--- src/rtl/mux4_reg.sv ---
// mux4_reg
// Registered 4-to-1 word multiplexer for the expression-solver datapath.
// One of four equal-width operand buses is chosen by a 2-bit select and
// loaded into an output register when en is high. Alongside the data, the
// block reports when a load happened (valid) and whether the load used a
// different source than the previous load (chg).
//
// Ports
//   clk    : rising-edge clock
//   rst_n  : asynchronous active-low reset
//   en     : load enable, the output register only updates when en=1
//   in1    : channel 0 data (M=2'b00)
//   in2    : channel 1 data (M=2'b01)
//   in3    : channel 2 data (M=2'b10)
//   in4    : channel 3 data (M=2'b11)
//   M      : channel select
//   MX     : registered selected word
//   valid  : high for exactly the cycle after each enabled load
//   sel_q  : select value captured at the last enabled load
//   chg    : one-cycle pulse when a load used a different M than the last one
module mux4_reg #(
    parameter int WIDTH = 16
) (
    input  logic             clk,
    input  logic             rst_n,
    input  logic             en,
    input  logic [WIDTH-1:0] in1,
    input  logic [WIDTH-1:0] in2,
    input  logic [WIDTH-1:0] in3,
    input  logic [WIDTH-1:0] in4,
    input  logic [1:0]       M,
    output logic [WIDTH-1:0] MX,
    output logic             valid,
    output logic [1:0]       sel_q,
    output logic             chg
);

    logic [WIDTH-1:0] mux_s;
    logic             chg_s;
    logic [WIDTH-1:0] mx_r;
    logic [1:0]       sel_r;
    logic             valid_r;
    logic             chg_r;

    // Combinational select of the candidate word for the next load.
    always_comb begin
        mux_s = in1;
        case (M)
            2'b00:   mux_s = in1;
            2'b01:   mux_s = in2;
            2'b10:   mux_s = in3;
            2'b11:   mux_s = in4;
            default: mux_s = in1;
        endcase
    end

    // Source-change detection compares against the select of the previous
    // load; after reset that is 2'b00, so a first load from in1 is no change.
    always_comb begin
        chg_s = 1'b0;
        if (M != sel_r) begin
            chg_s = 1'b1;
        end else begin
            chg_s = 1'b0;
        end
    end

    // Output register: loads on en, otherwise holds data and clears the pulses.
    always_ff @(posedge clk or negedge rst_n) begin
        if (!rst_n) begin
            mx_r    <= {WIDTH{1'b0}};
            sel_r   <= 2'b00;
            valid_r <= 1'b0;
            chg_r   <= 1'b0;
        end else if (en) begin
            mx_r    <= mux_s;
            sel_r   <= M;
            valid_r <= 1'b1;
            chg_r   <= chg_s;
        end else begin
            mx_r    <= mx_r;
            sel_r   <= sel_r;
            valid_r <= 1'b0;
            chg_r   <= 1'b0;
        end
    end

    assign MX    = mx_r;
    assign sel_q = sel_r;
    assign valid = valid_r;
    assign chg   = chg_r;

endmodule

--- config.mk ---
export PLATFORM = asap7
export DESIGN_NAME = mux4_reg
export DESIGN_NICKNAME = d
export VERILOG_FILES = /design/src/rtl/mux4_reg.sv
export SDC_FILE = /design/constraint.sdc
export NUM_CORES = 1
export LEC_CHECK = 0
export ABC_AREA = 0
export BUFFER_PORTS_ARGS = -buffer_cell BUFx3_ASAP7_75t_R
export CORE_UTILIZATION = 47
export CORNER = BC
export CTS_CLUSTER_DIAMETER = 30
export CTS_CLUSTER_SIZE = 24
export DETAILED_ROUTE_END_ITERATION = 8
export PLACE_DENSITY = 0.82
export SKIP_LAST_GASP = 1
export SLEW_MARGIN = 20
export SYNTH_ARGS = -nofsm -noshare
export SYNTH_HDL_FRONTEND = slang
export SYNTH_SLANG_ARGS = --single-unit
--- constraint.sdc ---
# times in ps, capacitances in fF
create_clock -name clk -period 130 [get_ports clk]
set_input_delay 6.5 -clock clk [delete_from_list [all_inputs] [get_ports clk]]
set_output_delay 6.5 -clock clk [all_outputs]
set_load 0.5 [all_outputs]
# After elaboration in Yosys (flattened, before gate mapping)
# Index checks and enable logic that the tools add are counted.
# Widths: inputs -> output; s select.
dict set report classes {
  add_sub_neg 0
  mul 0
  div_mod_pow 0
  n_lt_le_gt_ge 0
  eq_ne 4
  shift 0
  mux 4
  bitwise 0
  n_reduce_logical 1
}
# op count
set ops {}
lappend ops {{$pmux 16 s4} 1}
lappend ops {{$eq 2x2->1 const B} 2}
lappend ops {{$mux 1} 3}
lappend ops {{$eq 2x1->1 const B} 1}
lappend ops {{$logic_not 2->1} 1}
lappend ops {{$ne 2x2->1} 1}
dict set report word_totals {
  regBits 20
  latchBits 0
  ram_bits 0
  rom_bits 0
  input_bits 69
  out_inout_bits 20
  word_cells 13
  memories 0
}

# Logic depth before layout (Yosys ltp)
# Gate-level depths: netlist (run 1).
dict set report depth {
  ltp_word 3
  ltp_mapped 5
  depth_no_buf 3
}

# Worst setup path before layout (run 1)
# OpenSTA, ideal clock, no wires.
dict set report synth_timing {
  path_kind {in2reg}
  start {input M[0]}
  end {register mx_r[0] (netlist: MX[0])}
  setup_time_ps 14.9
  arrival_ps 97.3
  t_required_ps 115.1
  slack_ps 17.8
  stages 5
  n_path_buf 2
  path_cell_list {BUFx6f -> NAND2x2 -> BUFx12f -> AO211x2 -> AND4x2}
}
dict set report synth_between {
  elab_chain_cells 2
  elab_cells_between_ends 5
  classes_between {eq/ne (3); mux (1); reduce/logical (1)}
}
# element line_no
set synth_lines {}
lappend synth_lines {{start, declared} 31} ;# input logic [1:0] M,
lappend synth_lines {{$eq 2x2->1 (tied with other cells)} 48} ;# case (M)
lappend synth_lines {{$pmux 16 s4 *} 48}
lappend synth_lines {{end signal, assigned} 71} ;# mx_r <= {WIDTH{1'b0}};
lappend synth_lines {{end signal, assigned} 76} ;# mx_r <= mux_s;
lappend synth_lines {{end signal, assigned} 81} ;# mx_r <= mx_r;
lappend synth_lines {{end, declared} 40} ;# logic [WIDTH-1:0] mx_r;
# Every way passes the cells marked *; elsewhere a longest branch is shown, timed or not.
# A chain may end at the register's enable or synchronous reset.

==> results of run 1 <==
worst min-delay path by stage:
stage | to | startpoint
after global routing | MX[3] | rst_n
after CTS | MX[3] | rst_n
after floorplan | MX[0] | rst_n
after detailed placement | sel_q[1] | rst_n
after global placement | valid | rst_n
final | valid | rst_n
power by group through the flow:
stage	clock network (mW)	registers [mW]	logic, mW
after detailed placement	0	0.261	0.251
after floorplan	0	0.259	0.134
after CTS	0.102	0.255	0.292
after global placement	0	0.260	0.250
final	0.102	0.255	0.292
after global routing	0.108	0.256	0.305
cell type report:
cell class | instances | area (sq um)
multi-input combinational | 105 | 12.2
inverter | 22 | 1.01
tap | 50 | 1.46
clock buffer | 3 | 0.219
fill | 255 | 11.7
sequential | 20 | 7.58
tie | 20 | 0.875
timing repair buffer | 130 | 10.9
synth_stat cells, drive strengths merged:
master,instances,area (sq um)
BUF,11,1.24
TIEHI,1,0.0437
NAND2,19,1.78
OR2,1,0.0875
OA21,2,0.204
XNOR2,2,0.321
AND4,16,1.76
INV,22,1.01
OR3,32,2.80
DFFASRHQN,20,7.58
OAI21,1,0.117
AO211,16,3.73
AND2,16,1.40
per-layer routing:
| metal | vias up | global-route usage (%) | part of all wire (%) |
|---|---|---|---|
| M7 | - | 0 | 0 |
| M6 | 0 | 0 | 0 |
| M5 | 0 | 5.41 | 9.1 |
| M4 | 53 | 3.62 | 13 |
| M3 | 183 | 17.5 | 46 |
| M2 | 1012 | 17.8 | 31 |
| M1 | 804 | - | - |
sequential cells by signal, indices dropped and copies added, names as in the netlist:
name and flops:
MX 16, chg 1, sel_q 2, valid 1
kinds of logic after synthesis:
group	share of synthesized area [%]
simple gates	35.5
buf+inv	10.2
flops	34.3
compound gates	18.4
xor+xnor	1.45
other cells	0.198
worst max-delay path, delay by kind of cell:
kind            cells  cell delay (ps)
compound gates      1               29
simple gates        2               55
buf+inv             4               54
what timing repair did:
| action | CTS | global route |
|---|---|---|
| setup endpoints to repair | 0 | 0 |
| hold buffers | 37 | 0 |
| hold endpoints to repair | 39 | 0 |
==> results.json, run 1 <==
{
  "crit_fanout": 16,
  "diodes": 0,
  "clockPowerShare_pct": 15.7,
  "synth_area_per_cell_sq_um": 0.139,
  "ys_ff_latch": 20,
  "worstReg2RegEnd": "MX[7]",
  "finalHoldViolCount": 2,
  "vias": 2052,
  "pre_cts_slack_ps": 3.78,
  "status": "complete, but fails checks",
  "fin_crit_ps": 126,
  "crit_path_cell_trace": "BUFx2, BUFx2, BUFx3, NAND2x2, AO211x2, AND4x2, BUFx2",
  "power_density_nw_per_um2": 18900,
  "intPower_mw": 0.451,
  "finalSetupTns_ps": 0,
  "synthToLayoutAreaGrowth_pct": 55.1,
  "pwr-share-seq_pct": 39.3,
  "ys_types": 20,
  "clkLatencyLatePin_ps": 33,
  "fin_nets": 371,
  "holdWs_ps": -0.140,
  "worstSetupStartpointType": "primary input",
  "clk_pin_slew_worst_paths_ps": 24,
  "drtIter0Drc": 31,
  "grt_pass1_wl_um": 898,
  "dpl-instance-area_sq_um": 31.3,
  "fin_area_sq_um": 34.2,
  "setup.worst_path.class": "primary input to register",
  "start_util_pct": 48.1,
  "skew_ps": 0.0427,
  "drc": 0,
  "syn_inst": 159,
  "drive_gt1_share_pct": 61.0,
  "die_w_um": 8.85,
  "ys_seq_area_share_pct": 34.3,
  "dieArea_sq_um": 78.4,
  "ir_worst_vdd_uv": 5250,
  "grt_pass1_vias": 2110,
  "dpl.cell_count": 310,
  "endpoint_kind": "register",
  "syn-cell-area_sq_um": 22.1,
  "cts_buffers": 3,
  "post-route-period-util_pct": 97.1,
  "port_buffers": 88,
  "drv_slew": 0,
  "setup_viol": 0,
  "m4WireLength_um": 74,
  "core_area_sq_um": 45.9,
  "cts_root_buf": "BUFx2",
  "violations": "hold timing",
  "cts.path.max_buffers": 2,
  "wl_m2_um": 170,
  "path_common_cell": "BUFx2",
  "crit_path_start": "en",
  "slowest_delay_ps": 30,
  "final_common_cell": "BUFx3",
  "maxCapViolCount": 0,
  "fmax_ghz": 7.92,
  "rsz0062_at_grt": "false",
  "final_cell_mix": "92 x BUFx3, 40 x BUFx2, 32 x OR3x1",
  "routedWlPerCell_um": 1.58,
  "crit_arrival_ps": 148,
  "leakagePower_nw": 20.2,
  "grt-ovfl-total": 0,
  "r2r-start": "MX[7]",
  "chipHeight_um": 8.85,
  "r2r_slack_ps": 21,
  "yosysWarnings": 1,
  "grt_max_degree": 25,
  "cts-resized-gates": 0,
  "wl_m3_um": 256,
  "pwr-share-comb_pct": 45.0,
  "worst_pin_slew_ps": 68.1,
  "cts.sinks": 20,
  "power.switching_mw": 0.198,
  "postRouteWirelength_um": 552,
  "cts_max_level": 1,
  "r2r_cells": 3,
  "slew-limit-headroom_pct": 78.7,
  "power_mw": 0.649,
  "hpwl_um": 426,
  "cts_tree": "built",
  "drtPass1Iterations": 2,
  "hold_path_class": "primary input to async pin",
  "endpoint": "MX[2]",
  "final_util_pct": 74.5,
  "crit_path_top_delay_cell": "NAND2x2",
  "postCtsSetupBuffers": 0,
  "rows": 25,
  "gp_congestion": 0.509,
  "final_cells": 350,
  "required_ps": 152,
  "final_antenna_net_count": 0,
  "io_pins": 89,
  "swShare_pct": 30.5,
  "setup_ws_ps": 3.72,
  "via_per_inst": 5.86,
  "grt_use_total_pct": 9.04
}
Note: power is estimated with default switching activity, not from simulation.
==> run 2: changes to the inputs <==
--- a/config.mk
+++ b/config.mk
@@ -12,7 +12,7 @@
 export CTS_CLUSTER_DIAMETER = 30
 export CTS_CLUSTER_SIZE = 24
 export DETAILED_ROUTE_END_ITERATION = 8
-export PLACE_DENSITY = 0.82
+export PLACE_DENSITY_LB_ADDON = 0.08
 export SKIP_LAST_GASP = 1
 export SLEW_MARGIN = 20
 export SYNTH_ARGS = -nofsm -noshare
==> run 2 against run 1 <==
  * The run now ends clean
  * Sequential share of layout area is 0.15 points lower
  * Combinational power hardly changed
  * Global-route usage is 0.18 points higher
  * Highest routed layer unchanged
==> results.json, run 2 (synthesized netlist as in run 1, its figures left out) <==
{
  "postCtsSetupBuffers": 0,
  "nFillCells": 254,
  "worst_pin_slew_ps": 65.6,
  "drv_slew": 0,
  "clkLatencyLatePin_ps": 36,
  "endpoint_kind": "register",
  "routedWlPerCell_um": 1.60,
  "hold_buffers": 38,
  "dpl-instance-area_sq_um": 31.4,
  "power_density_nw_per_um2": 19300,
  "vias": 2007,
  "grt-ovfl-total": 0,
  "power_mw": 0.664,
  "maxCapViolCount": 0,
  "rsz0062_at_grt": "false",
  "multiInputGateArea_sq_um": 12.2,
  "crit_arrival_ps": 149,
  "ir_worst_vdd_uv": 5160,
  "fin_crit_ps": 126,
  "final-seq-area_sq_um": 7.58,
  "required_ps": 152,
  "dieArea_sq_um": 78.4,
  "cts-resized-gates": 0,
  "setup_viol": 0,
  "cts_root_buf": "BUFx2",
  "largest_reg_flops": 16,
  "start_util_pct": 48.1,
  "postRouteWirelength_um": 566,
  "port_buffers": 88,
  "fin_area_sq_um": 34.5,
  "die_w_um": 8.85,
  "cts_buffers": 3,
  "chipHeight_um": 8.85,
  "final_antenna_net_count": 0,
  "fin_nets": 373,
  "core_area_sq_um": 45.9,
  "hold_path_class": "primary input to register",
  "holdWs_ps": 4.84,
  "io_pins": 89,
  "setup.worst_path.class": "primary input to register",
  "via_per_inst": 5.69,
  "grt_max_degree": 27,
  "cts.sinks": 20,
  "rows": 25,
  "final_util_pct": 75.0,
  "clk_pin_slew_worst_paths_ps": 29,
  "final_cell_mix": "93 x BUFx3, 41 x BUFx2, 32 x OR3x1",
  "finalHoldViolCount": 0,
  "synthToLayoutAreaGrowth_pct": 56.1,
  "drtIter0Drc": 13,
  "grt_pass1_wl_um": 916,
  "status": "completed",
  "diodes": 0,
  "worstSetupStartpointType": "primary input",
  "fmax_ghz": 7.94,
  "leakagePower_nw": 20.3,
  "crit_fanout": 16,
  "finalSetupTns_ps": 0,
  "post-route-period-util_pct": 96.9,
  "slew-limit-headroom_pct": 79.5,
  "drc": 0,
  "skew_ps": 0.176,
  "cts_tree": "built",
  "hpwl_um": 422,
  "grt_pass1_vias": 2079,
  "cts_max_level": 1,
  "final_common_cell": "BUFx3",
  "cts.path.max_buffers": 2,
  "drtPass1Iterations": 3,
  "drive_gt1_share_pct": 61.4,
  "grt_use_total_pct": 9.22,
  "gp_congestion": 0.512
}
-- run 2: worst paths after layout --
kind	startpoint	to	slack [ps]	cells past startpoint
setup / recovery	en	MX[6]	4	7
hold / removal	M[1]	sel_q[1]	5	3
hold reg to reg	sel_q[1]	sel_q[1]	44	1
min in group asynchronous	rst_n	valid	8	4
max in group asynchronous	rst_n	MX[5]	104	4
setup reg to reg	MX[3]	MX[3]	22	3
-- run 2: power by group --
group	leakage, nW	internal, mW	switching, mW
Sequential	2.43	0.233	0.0217
Combinational	17.7	0.188	0.106
Clock	0.179	0.0359	0.0799
Total	20.3	0.457	0.208
-- run 2: cell type report --
type	instances	share of cell area (%)
Multi-Input combinational cell	105	35.4
Timing Repair Buffer	132	32.1
Sequential cell	20	22.0
Tap cell	50	4.23
Inverter	22	2.92
Tie cell	20	2.54
Clock buffer	3	0.635
Clock inverter	1	0.212
-- run 2: through the flow --
stage	setup WS (ps)	instances
floorplan	17.8	178
global placement	4.04	311
detailed placement	3.43	311
CTS	7.01	353
global route	4.27	353
finish	4.00	353
-- run 2: worst max-delay path, stage by stage --
cell	delay (ps)
BUFx2	11
BUFx2	12
BUFx3	18
NAND2x2	30
AO211x2	29
AND4x2	25
BUFx2	13
-- run 2: per-layer routing --
metal	share of wire [%]	up-vias	routed length, um	global-route usage [%]
M4	12	43	68	4.21
M6	0	0	0	0
M5	7.2	0	41	4.63
M7	0	-	0	0
M1	-	809	-	-
M3	45	152	257	17.8
M2	35	1003	199	18.5
